$ cat config.mk
export PLATFORM = ihp-sg13g2
export DESIGN_NAME = tt_sweep_ctrl
export DESIGN_NICKNAME = d
export VERILOG_FILES = /design/src/rtl/tt_sweep_pkg.sv /design/src/rtl/tt_settle_timer.sv /design/src/rtl/tt_sweep_ctrl.sv
export SDC_FILE = /design/constraint.sdc
export NUM_CORES = 1
export LEC_CHECK = 0
export ABC_CLOCK_PERIOD_IN_PS = 2050
export BUFFER_PORTS_ARGS = -buffer_cell sg13g2_buf_2
export CAP_MARGIN = 5
export CORE_MARGIN = 25
export CORE_UTILIZATION = 57
export CTS_CLUSTER_SIZE = 4
export DETAILED_ROUTE_END_ITERATION = 8
export PLACE_DENSITY = 0.91
export SETUP_SLACK_MARGIN = 0.05
export SLEW_MARGIN = 10
export SYNTH_ARGS = -nofsm -noshare
export SYNTH_HDL_FRONTEND = slang
export SYNTH_SLANG_ARGS = --single-unit
$ cat constraint.sdc
create_clock -name clk -period 2.05 [get_ports clk]
set_clock_uncertainty 0.05 [all_clocks]
set_input_delay 0.3075 -clock clk [delete_from_list [all_inputs] [get_ports clk]]
set_output_delay 0.3075 -clock clk [all_outputs]
set_load 0.05 [all_outputs]
$ cat src/rtl/tt_sweep_pkg.sv
// Shared constants and helpers for the truth-table sweep controller.
// Every file that needs the state codes or the settle counter width imports this package.
package tt_sweep_pkg;

  typedef logic [1:0] state_t;

  localparam state_t ST_IDLE   = 2'd0;
  localparam state_t ST_SETTLE = 2'd1;
  localparam state_t ST_SAMPLE = 2'd2;
  localparam state_t ST_DONE   = 2'd3;

  // SETTLE_CYC is at most 255, so an 8-bit counter is wide enough.
  localparam int SETTLE_CNT_W = 8;

  function automatic int tt_width(input int n);
    return 1 << n;
  endfunction

endpackage

$ cat src/rtl/tt_settle_timer.sv
// Loadable down-counter for the settle interval.
// It reloads to SETTLE_CYC-1, counts down while enabled, and raises zero on the last settle cycle.
module tt_settle_timer
  import tt_sweep_pkg::*;
#(
  parameter int SETTLE_CYC = 2
) (
  input  logic clk,
  input  logic rst,
  input  logic load,
  input  logic en,
  output logic zero
);

  logic [SETTLE_CNT_W-1:0] cnt_reg;
  logic [SETTLE_CNT_W-1:0] cnt_next;

  always_comb begin
    cnt_next = cnt_reg;
    if (load) begin
      cnt_next = SETTLE_CNT_W'(SETTLE_CYC - 1);
    end else if (en && (cnt_reg != '0)) begin
      cnt_next = cnt_reg - 1'b1;
    end
  end

  always_ff @(posedge clk or posedge rst) begin
    if (rst) begin
      cnt_reg <= '0;
    end else begin
      cnt_reg <= cnt_next;
    end
  end

  assign zero = (cnt_reg == '0);

endmodule

$ cat src/rtl/tt_sweep_ctrl.sv
// Sweeps all 2**N_IN input vectors into a combinational netlist, captures its output as a
// truth table, and compares the result against a golden table latched when the sweep starts.
module tt_sweep_ctrl
  import tt_sweep_pkg::*;
#(
  parameter  int N_IN       = 4,
  parameter  int SETTLE_CYC = 2,
  localparam int TT_W       = tt_width(N_IN)
) (
  input  logic            clk,
  input  logic            rst,
  input  logic            start,
  input  logic            abort,
  input  logic [TT_W-1:0] expected_tt,
  output logic [N_IN-1:0] dut_in,
  input  logic            dut_out,
  output logic            busy,
  output logic            done,
  output logic            result_valid,
  output logic [TT_W-1:0] tt_out,
  output logic            match,
  output logic [N_IN:0]   mismatch_cnt,
  output logic [N_IN-1:0] first_fail_idx,
  output logic            first_fail_valid
);

  state_t          state_reg, state_next;
  logic [N_IN-1:0] idx_reg, idx_next;
  logic [TT_W-1:0] exp_reg, exp_next;
  logic [TT_W-1:0] tt_reg, tt_next;
  logic            valid_reg, valid_next;
  logic [N_IN:0]   mcnt_reg, mcnt_next;
  logic [N_IN-1:0] ffi_reg, ffi_next;
  logic            ffv_reg, ffv_next;

  logic            in_idle, accept, kill, last_idx, bit_miss;
  logic            timer_load, timer_en, timer_zero;
  logic [TT_W-1:0] idx_sel;

  assign in_idle  = (state_reg == ST_IDLE);
  assign accept   = in_idle && start && !abort;
  assign kill     = !in_idle && abort;
  assign last_idx = (idx_reg == N_IN'(TT_W - 1));
  assign bit_miss = dut_out ^ exp_reg[idx_reg];

  // One-hot decode of the current vector index selects which truth-table bit is written.
  for (genvar gi = 0; gi < TT_W; gi++) begin : g_idx_sel
    assign idx_sel[gi] = (idx_reg == N_IN'(gi));
  end

  always_comb begin
    state_next = state_reg;
    idx_next   = idx_reg;
    exp_next   = exp_reg;
    tt_next    = tt_reg;
    valid_next = valid_reg;
    mcnt_next  = mcnt_reg;
    ffi_next   = ffi_reg;
    ffv_next   = ffv_reg;
    case (state_reg)
      ST_IDLE: begin
        if (accept) begin
          state_next = ST_SETTLE;
          idx_next   = '0;
          exp_next   = expected_tt;
          tt_next    = '0;
          valid_next = 1'b0;
          mcnt_next  = '0;
          ffi_next   = '0;
          ffv_next   = 1'b0;
        end
      end
      ST_SETTLE: begin
        if (timer_zero) state_next = ST_SAMPLE;
      end
      ST_SAMPLE: begin
        tt_next = (tt_reg & ~idx_sel) | (idx_sel & {TT_W{dut_out}});
        if (bit_miss) begin
          mcnt_next = mcnt_reg + 1'b1;
          if (!ffv_reg) begin
            ffi_next = idx_reg;
            ffv_next = 1'b1;
          end
        end
        if (last_idx) begin
          state_next = ST_DONE;
        end else begin
          idx_next   = idx_reg + 1'b1;
          state_next = ST_SETTLE;
        end
      end
      ST_DONE: begin
        valid_next = 1'b1;
        state_next = ST_IDLE;
      end
      default: state_next = ST_IDLE;
    endcase
    // Abort drops the sweep without sampling in the current cycle or publishing results.
    if (kill) begin
      state_next = ST_IDLE;
      idx_next   = '0;
      tt_next    = tt_reg;
      valid_next = valid_reg;
      mcnt_next  = mcnt_reg;
      ffi_next   = ffi_reg;
      ffv_next   = ffv_reg;
    end
  end

  always_ff @(posedge clk or posedge rst) begin
    if (rst) begin
      state_reg <= ST_IDLE;
      idx_reg   <= '0;
      exp_reg   <= '0;
      tt_reg    <= '0;
      valid_reg <= 1'b0;
      mcnt_reg  <= '0;
      ffi_reg   <= '0;
      ffv_reg   <= 1'b0;
    end else begin
      state_reg <= state_next;
      idx_reg   <= idx_next;
      exp_reg   <= exp_next;
      tt_reg    <= tt_next;
      valid_reg <= valid_next;
      mcnt_reg  <= mcnt_next;
      ffi_reg   <= ffi_next;
      ffv_reg   <= ffv_next;
    end
  end

  assign timer_load = (state_next == ST_SETTLE) && (state_reg != ST_SETTLE);
  assign timer_en   = (state_reg == ST_SETTLE);

  tt_settle_timer #(
    .SETTLE_CYC(SETTLE_CYC)
  ) u_settle_timer (
    .clk (clk),
    .rst (rst),
    .load(timer_load),
    .en  (timer_en),
    .zero(timer_zero)
  );

  assign dut_in           = ((state_reg == ST_SETTLE) || (state_reg == ST_SAMPLE)) ? idx_reg : '0;
  assign busy             = !in_idle;
  assign done             = (state_reg == ST_DONE) && !abort;
  assign result_valid     = valid_reg;
  assign tt_out           = tt_reg;
  assign match            = valid_reg && (tt_reg == exp_reg);
  assign mismatch_cnt     = mcnt_reg;
  assign first_fail_idx   = ffi_reg;
  assign first_fail_valid = ffv_reg;

endmodule

==> results of run 1 <==
power by group:
part / total, µW / internal (µW) / switching, µW
registers: 1870 / 1740 / 124
logic: 498 / 244 / 253
clock network: 925 / 596 / 329
layout make-up:
cell class / instances / area share (%)
repair buffers: 80 / 10.3
clock inverters: 7 / 0.579
clock buffers: 17 / 5.96
multi-input cells: 220 / 39.8
inverters: 11 / 0.911
flip-flops and latches: 57 / 42.5
cell usage after synthesis (all sizes together):
master | number | area share [%]
dfrbpq | 57 | 50
mux2 | 31 | 10
o21ai | 20 | 3.2
and2 | 17 | 2.7
buf | 17 | 3.0
nand2 | 17 | 2.2
nor2 | 15 | 1.9
nand3 | 14 | 2.3
nand4 | 14 | 2.7
xnor2 | 14 | 3.6
a21oi | 11 | 1.9
inv | 11 | 1.1
nand2b | 9 | 1.4
nor2b | 8 | 1.3
nor4 | 8 | 1.9
xor2 | 8 | 2.1
a22oi | 7 | 1.3
nand3b | 6 | 1.4
nor3 | 6 | 0.97
a21o | 5 | 1.1
mux4 | 5 | 3.4
or2 | 2 | 0.32
or3 | 2 | 0.45
and3 | 1 | 0.23
path summary, 6_finish.rpt:
path                                            from                        end  slack, ns  cells after the start
min in group asynchronous                        rst                 tt_out[15]       0.35                      3
min                                            abort               state_reg[0]       0.07                      2
max                                      exp_reg[11]                      match       0.32                      5
min reg2reg                u_settle_timer.cnt_reg[7]  u_settle_timer.cnt_reg[7]       0.25                      2
max reg2reg                               idx_reg[0]                 idx_reg[2]       0.38                      6
max in group asynchronous                        rst          first_fail_idx[3]       1.15                      5
per-stage QoR:
| stage | hold WS, ns | instances |
|---|---|---|
| floorplan | 0.215 | 305 |
| global placement | 0.235 | 368 |
| detailed placement | 0.239 | 368 |
| CTS | 0.0610 | 392 |
| global route | 0.0573 | 392 |
| finish | 0.0717 | 392 |
cells by family (layout without fill, tap and decap cells):
family	after synthesis	count (layout)	synth area share [%]
xor gates and xnor gates	22	22	5.66
and+or+nand+nor	119	119	19.8
muxes	36	36	13.4
AOI/OAI and AO/OA	43	43	7.56
DFF	57	57	49.5
buffers and inverters	28	115	4.09
placed cells by master (no fill, tap or decap), types with 15 or more instances in the layout:
cell type	n
dfrbpq_1	57
mux2_1	31
buf_2	54
buf_8	16
nor2_1	15
inv_1	18
buf_1	26
and2_1	17
nand2_1	17
o21ai_1	20
layer usage:
layer | vias up | global-route usage [%] | share of wire (%)
Metal1 | 1302 | - | -
Metal3 | 133 | 10.2 | 38
Metal2 | 1194 | 20.1 | 55
Metal4 | 3 | 0.270 | 6.2
Metal5 | - | 0 | 0.24
worst reg2reg max path: stages, from the launching register on:
cell and delay (ns):
dfrbpq_1 0.32, buf_1 0.23, nand4_1 0.24, nor3_1 0.33
nand2b_1 0.20, o21ai_1 0.11, o21ai_1 0.05
==> metrics.cfg, run 1 <==
[outcome]
outcome = finished, violations left
violations = max-fanout violations

[clock_network]
cts_max_path_buffers = 2
tritoncts = built
clk_latency_ns = 0.33
cts.sinks = 57
ctsResizeCount = 0
path_clk_slew_ns = 0.03
root_buffer = buf_4
cts_post_setup_buffers_inserted = 0
htree_levels = 4
hold_buffers = 0
cts_buffers = 17

[die]
ios = 55
initial_core_util_pct = 60.3
die_x_um = 149
core-area_um2 = 9340
taps = 0
die_area_um2 = 22300
dieHeight_um = 149
num_rows = 25

[timing]
clock.fmax_mhz = 577
finalSetupViolCount = 0
worstMarginPinSlew_ns = 0.413
fin_ws_ns = 0.317
finalSetupTns_ns = 0
hold_viol = 0
min_period_ns = 1.73
rsz0062_at_grt = false
slew_headroom_pct = 83.5
period_share_pct = 84.5
slew_violations = 0
drv_fanout = 1

[global_routing]
grt_max_degree = 17
grt.overflow.total = 0
grt_pass1_wl_mm = 17.8
grt_usage_pct = 7.34
antenna_found_initial = 0
grt_pass1_vias = 2603

[route]
wl_metal4_um = 733
ant_nets = 0
drt_iter0_drc = 312
route.detailed.drc = 0
metal2Wirelength_mm = 6.50
wl_per_cell_um = 30.0
metal3WireLength_mm = 4.48
drt-total-wl_mm = 11.7
via_count = 2632
vias_per_cell = 6.71
dr.pass1.iters = 4

[critical_path]
endpoint_kind = primary output
slowest_delay_ns = 0.21
crit_top_cell = nor4_1
path_delay_family = simple AND/OR/NAND/NOR gates
arrival_ns = 1.38
crit_slowest_cell = dfrbpq_1
cp_cell_sequence = xor2_1, nor4_1, nand4_1, nor4_1, buf_2
cp.required_ns = 1.69
crit_fanout = 3
crit_type = reg -> out
start_kind = flop
path_buf_inv = 1

[placement]
io_buffers = 54
dp.final_hpwl_mm = 8.83
place_worst_setup_slack_ns = 0.516
place_area_um2 = 6150
gp_congestion = 0.490

[synthesis]
synth_cell_types = 28
netlist_area_um2 = 5640
ys_ff_latch = 57
ys_warn_count = 1
ys_seq_area_share_pct = 49.5
netlist_instances = 305
avgSynthCellArea_um2 = 18.5
synth_nets = 326

[power]
irDropWorstVdd_mv = 3.96
leakage_uw = 0.222
power.total_uw = 3290
power_density_nw_per_um2 = 500

[layout]
multiInputGateArea_um2 = 2610
stdcell_area_um2 = 6580
drive_gt1_share_pct = 18.9
layout.nets = 408
postLayoutCoreUtil_pct = 70.4
area_growth_pct = 16.6
ff_latch_area_um2 = 2790
num_antenna_cells = 0
fill_cells = 401

[run]
max_cap_violations = 0

[hold_path]
worstHoldPathType = in -> reg

No activity file was read; power rests on OpenSTA's default activity.
==> run 2, diff against run 1 <==
--- a/config.mk
+++ b/config.mk
@@ -5,7 +5,7 @@
 export SDC_FILE = /design/constraint.sdc
 export NUM_CORES = 1
 export LEC_CHECK = 0
-export ABC_CLOCK_PERIOD_IN_PS = 2050
+export ABC_CLOCK_PERIOD_IN_PS = 1750
 export BUFFER_PORTS_ARGS = -buffer_cell sg13g2_buf_2
 export CAP_MARGIN = 5
 export CORE_MARGIN = 25
==> constraint.sdc (replaced) <==
create_clock -name clk -period 1.75 [get_ports clk]
set_clock_uncertainty 0.05 [all_clocks]
set_input_delay 0.2625 -clock clk [delete_from_list [all_inputs] [get_ports clk]]
set_output_delay 0.2625 -clock clk [all_outputs]
set_load 0.05 [all_outputs]
==> metrics.cfg, run 2 (synthesis gave the netlist of run 1 again) <==
[outcome]
outcome = finished, violations left  ; unchanged
violations = max-fanout violations  ; unchanged

[critical_path]
path_delay_family = simple AND/OR/NAND/NOR gates  ; unchanged
arrival_ns = 1.38  ; about the same
crit_fanout = 3  ; unchanged
cp.required_ns = 1.44  ; was 1.69 ns
crit_top_cell = nor4_2  ; was nor4_1
crit_slowest_cell = nand4_1  ; was dfrbpq_1
crit_type = reg -> out  ; unchanged
path_buf_inv = 1  ; unchanged
cp_cell_sequence = xor2_1, nor4_2, nand4_1, nor4_2, buf_8  ; was xor2_1, nor4_1, nand4_1, nor4_1, buf_2
start_kind = flop  ; unchanged
endpoint_kind = primary output  ; unchanged
slowest_delay_ns = 0.23  ; was 0.21 ns

[layout]
layout.nets = 423  ; was 408
stdcell_area_um2 = 6750  ; was 6580 µm²
layout_commonest_cell = buf_2  ; was dfrbpq_1
fill_cells = 388  ; was 401
num_antenna_cells = 0  ; unchanged
area_growth_pct = 19.7  ; was 16.6%
mostFrequentLayoutCells = buf_2 (53), dfrbpq_1 (52), buf_1 (40), mux2_1 (31), o21ai_1 (20)  ; was dfrbpq_1 (57), buf_2 (54), mux2_1 (31), buf_1 (26), o21ai_1 (20)
drive_gt1_share_pct = 20.1  ; was 18.9%

[clock_network]
cts_max_path_buffers = 2  ; unchanged
clk_latency_ns = 0.33  ; about the same
tritoncts = built  ; unchanged
root_buffer = buf_4  ; unchanged
cts.sinks = 57  ; unchanged
htree_levels = 4  ; unchanged
path_clk_slew_ns = 0.03  ; about the same
cts_buffers = 17  ; unchanged
hold_buffers = 0  ; unchanged

[route]
wl_per_cell_um = 28.9  ; was 30.0 µm
dr.pass1.iters = 4  ; unchanged
ant_nets = 0  ; unchanged
route.detailed.drc = 0  ; unchanged
vias_per_cell = 6.54  ; was 6.71
metal2Wirelength_mm = 6.41  ; was 6.50 mm
metal3WireLength_mm = 4.68  ; was 4.48 mm
drt_iter0_drc = 257  ; was 312
drt-total-wl_mm = 11.7  ; unchanged
wl_metal4_um = 611  ; was 733 µm
via_count = 2662  ; was 2632

[placement]
io_buffers = 54  ; unchanged
place_area_um2 = 6250  ; was 6150 µm²
gp_congestion = 0.500  ; was 0.490
dp.final_hpwl_mm = 9.03  ; was 8.83 mm
place_worst_setup_slack_ns = 0.230  ; was 0.516 ns

[global_routing]
grt_pass1_vias = 2583  ; was 2603
grt_usage_pct = 7.51  ; was 7.34%
grt_max_degree = 17  ; unchanged
grt.metal3_usage_pct = 10.3  ; was 10.2%
grt-busiest-layer = Metal2  ; unchanged
metal4_usage_pct = 0.270  ; unchanged
metal2_usage_pct = 20.6  ; was 20.1%
grt.overflow.total = 0  ; unchanged
grt_pass1_wl_mm = 18.1  ; was 17.8 mm
antenna_found_initial = 0  ; unchanged

[timing]
min_period_ns = 1.69
finalSetupTns_ns = 0  ; unchanged
rsz0062_at_grt = true  ; was false
hold_viol = 0  ; unchanged
fin_ws_ns = 0.0594  ; was 0.317 ns
slew_headroom_pct = 85.6  ; was 83.5%
whs_ns = 0.0350  ; was 0.0717 ns
slew_violations = 0  ; unchanged
clock.fmax_mhz = 592
finalSetupViolCount = 0  ; unchanged
drv_fanout = 1  ; unchanged
period_share_pct = 96.6
worstMarginPinSlew_ns = 0.362  ; was 0.413 ns

[die]
taps = 0  ; unchanged
die_x_um = 149  ; unchanged
ios = 55  ; unchanged
core-area_um2 = 9340  ; unchanged
die_area_um2 = 22300  ; unchanged
initial_core_util_pct = 60.3  ; unchanged
num_rows = 25  ; unchanged
dieHeight_um = 149  ; unchanged

[power]
power_density_nw_per_um2 = 577  ; was 500 nW/µm²
irDropWorstVdd_mv = 10.1  ; was 3.96 mV
leakage_uw = 0.214  ; was 0.222 µW
power.total_uw = 3890  ; was 3290 µW

[hold_path]
worstHoldPathType = in -> reg  ; unchanged

[run]
max_cap_violations = 0  ; unchanged

## run 2: cell count changes in the layout (fill, tap and decap cells not counted), sizes merged
cell  delta
buf     +15
## run 2: worst paths after layout
check	slack, ns	cells past startpoint	start	to
min in group asynchronous	0.23	2	rst	tt_out[15]
max reg2reg	0.19	6	idx_reg[0]	first_fail_idx[2]
min reg2reg	0.25	2	u_settle_timer.cnt_reg[7]	u_settle_timer.cnt_reg[7]
max in group asynchronous	1.07	4	rst	tt_out[8]
min	0.04	2	abort	state_reg[0]
max	0.06	5	exp_reg[13]	match
## run 2: final cells by class
class                   instances  area (µm²)  area share [%]
multi-input cells             220        2640            39.1
clock inverters                 7        38.1           0.565
flip-flops and latches         57        2800            41.5
repair buffers                 95         818            12.1
inverters                      11        59.9           0.888
clock buffers                  17         392            5.81
## run 2: worst register-to-register path, stage delays in order (launching register included)
cell	delay, ns
dfrbpq_1	0.28
mux4_1	0.30
mux4_1	0.21
xnor2_1	0.19
buf_1	0.18
a21oi_2	0.11
o21ai_1	0.10
## run 2: repair_timing
| item | 4_1_cts | 5_1_grt |
|---|---|---|
| setup buffers | 0 | 4 |
| resized for setup | 2 | 6 |
| setup endpoints to repair | 1 | 1 |
| pin swaps | 2 | 3 |
## run 2: metal layers
metal	part of all wire [%]	vias up
Metal5	0.32	-
Metal4	5.2	6
Metal2	55	1218
Metal1	-	1328
Metal3	40	110
## run 2: through the flow
stage,utilization [%],cells
after floorplan,-,305
after global placement,66.9,379
after detailed placement,66.9,379
after CTS,71.7,403
after global routing,72.2,407
final,72.2,407
## run 2: power breakdown
| part | internal (µW) | switching (µW) | total (µW) |
|---|---|---|---|
| combinational | 300 | 321 | 621 |
| clock | 699 | 386 | 1090 |
| sequential | 2050 | 140 | 2190 |
==> run 3, diff against run 2 <==
--- a/config.mk
+++ b/config.mk
@@ -7,12 +7,14 @@
 export LEC_CHECK = 0
 export ABC_CLOCK_PERIOD_IN_PS = 1750
 export BUFFER_PORTS_ARGS = -buffer_cell sg13g2_buf_2
-export CAP_MARGIN = 5
+export CAP_MARGIN = 20
 export CORE_MARGIN = 25
 export CORE_UTILIZATION = 57
+export CTS_BUF_LIST = sg13g2_buf_16
 export CTS_CLUSTER_SIZE = 4
 export DETAILED_ROUTE_END_ITERATION = 8
 export PLACE_DENSITY = 0.91
+export REMOVE_ABC_BUFFERS = 1
 export SETUP_SLACK_MARGIN = 0.05
 export SLEW_MARGIN = 10
 export SYNTH_ARGS = -nofsm -noshare
==> metrics.cfg, run 3 (synthesis gave the netlist of run 1 again) <==
[global_routing]
grt_usage_pct = 8.21  ; was 7.51%
grt_pass1_vias = 2725  ; was 2583
grt_max_degree = 17  ; unchanged
antenna_found_initial = 0  ; unchanged
grt_pass1_wl_mm = 19.7  ; was 18.1 mm
grt.overflow.total = 0  ; unchanged

[critical_path]
crit_fanout = 3  ; unchanged
r2r_end = mismatch_cnt[0]  ; was first_fail_idx[2]
crit_type = reg -> out  ; unchanged
endpoint_kind = primary output  ; unchanged
timing.rr.start = idx_reg[0]  ; unchanged
arrival_ns = 1.26  ; was 1.38 ns
ff2ff_setup_slack_ns = 0.24  ; was 0.19 ns
cp.required_ns = 1.44  ; about the same
start_kind = flop  ; unchanged
r2r_cells = 6  ; unchanged

[timing]
slew_headroom_pct = 82.8  ; was 85.6%
fin_ws_ns = 0.179  ; was 0.0594 ns
finalSetupViolCount = 0  ; unchanged
min_period_ns = 1.57  ; was 1.69 ns
hold_viol = 0  ; unchanged
slew_violations = 0  ; unchanged
rsz0062_at_grt = false  ; was true
drv_fanout = 1  ; unchanged
period_share_pct = 89.7  ; was 96.6%
finalSetupTns_ns = 0  ; unchanged
worstMarginPinSlew_ns = 0.432  ; was 0.362 ns
clock.fmax_mhz = 637  ; was 592 MHz

[route]
ant_nets = 0  ; unchanged
drt_iter0_drc = 309  ; was 257
wl_per_cell_um = 32.0  ; was 28.9 µm
vias_per_cell = 6.80  ; was 6.54
via_count = 2719  ; was 2662
drt-total-wl_mm = 12.8  ; was 11.7 mm
route.detailed.drc = 0  ; unchanged
dr.pass1.iters = 5  ; was 4

[die]
dieHeight_um = 149  ; unchanged
num_rows = 25  ; unchanged
taps = 0  ; unchanged
die_area_um2 = 22300  ; unchanged
core-area_um2 = 9340  ; unchanged
initial_core_util_pct = 60.3  ; unchanged
die_x_um = 149  ; unchanged
ios = 55  ; unchanged

[placement]
io_buffers = 54  ; unchanged
dp.final_hpwl_mm = 9.23  ; was 9.03 mm
gp_congestion = 0.506  ; was 0.500
place_worst_setup_slack_ns = 0.247  ; was 0.230 ns

[power]
power.total_uw = 4720  ; was 3890 µW
irDropWorstVdd_mv = 5.87  ; was 10.1 mV
power_density_nw_per_um2 = 670  ; was 577 nW/µm²
leakage_uw = 0.206  ; was 0.214 µW

[clock_network]
hold_buffers = 0  ; unchanged
cts_post_setup_buffers_inserted = 0  ; unchanged
cts_max_path_buffers = 2  ; unchanged
htree_levels = 4  ; unchanged
cts.sinks = 57  ; unchanged
root_buffer = buf_16  ; was buf_4
ctsResizeCount = 0  ; was 2
path_clk_slew_ns = 0.02  ; was 0.03 ns
tritoncts = built  ; unchanged
cts_buffers = 17  ; unchanged
clk_latency_ns = 0.21  ; was 0.33 ns

[layout]
area_growth_pct = 25.0  ; was 19.7%
postLayoutCoreUtil_pct = 75.4  ; was 72.2%
layout_commonest_cell = buf_2  ; unchanged
num_antenna_cells = 0  ; unchanged
drive_gt1_share_pct = 20.3  ; was 20.1%
layout.nets = 416  ; was 423
mostFrequentLayoutCells = buf_2 (58), dfrbpq_1 (57), mux2_1 (31), buf_1 (29), o21ai_1 (20)  ; was buf_2 (53), dfrbpq_1 (52), buf_1 (40), mux2_1 (31), o21ai_1 (20)

[run]
max_cap_violations = 0  ; unchanged

[hold_path]
worstHoldPathType = in -> reg  ; unchanged
min_from = abort  ; unchanged
hold_depth = 2  ; unchanged
holdPathEnd = state_reg[0]  ; unchanged

[outcome]
violations = max-fanout violations  ; unchanged
outcome = finished, violations left  ; unchanged

==> run 3: layer usage <==
| metal | GRT usage (%) | wire (µm) | vias up |
|---|---|---|---|
| Metal1 | - | - | 1318 |
| Metal2 | 21.1 | 6370 | 1221 |
| Metal3 | 11.7 | 5170 | 176 |
| Metal4 | 1.35 | 1230 | 4 |
| Metal5 | 0 | 20 | - |
==> run 3: worst max-delay path by stage <==
stage                     cells past startpoint                   endpoint  slack [ns]   startpoint
after floorplan                               4                      match        0.03    tt_out[2]
after global placement                        6            mismatch_cnt[4]        0.33   idx_reg[0]
after detailed placement                      5  u_settle_timer.cnt_reg[3]        0.25   idx_reg[0]
after CTS                                     5                      match        0.12  exp_reg[13]
after global routing                          5                      match        0.09  exp_reg[13]
final                                         5                      match        0.18  exp_reg[13]
==> run 3: cell type report <==
class / count / area [µm²]
clock buffers: 17 / 771
clock inverters: 7 / 38.1
fillers: 362 / 2300
inverters: 11 / 59.9
multi-input cells: 220 / 2630
flip-flops and latches: 57 / 2790
repair buffers: 88 / 751
==> run 3: through the flow <==
step | cell area, µm² | instances | hold WS (ns)
4_1_cts | 7020 | 400 | 0.161
3_5_place_dp | 6210 | 376 | 0.247
5_1_grt | 7050 | 400 | 0.162
2_1_floorplan | 5470 | 288 | 0.215
6_report | 7050 | 400 | 0.180
3_3_place_gp | 6210 | 376 | 0.234
==> run 3: worst max-delay path: stages (launching register included) <==
cell and delay (ns):
dfrbpq_1 0.22, xor2_1 0.14, nor4_2 0.14, nand4_1 0.16
nor4_1 0.20, buf_4 0.19
==> run 3: power breakdown <==
group          internal [µW]  total (µW)  switching (µW)
Clock                   1410        1920             510
Sequential              2050        2190             146
Combinational            293         612             319
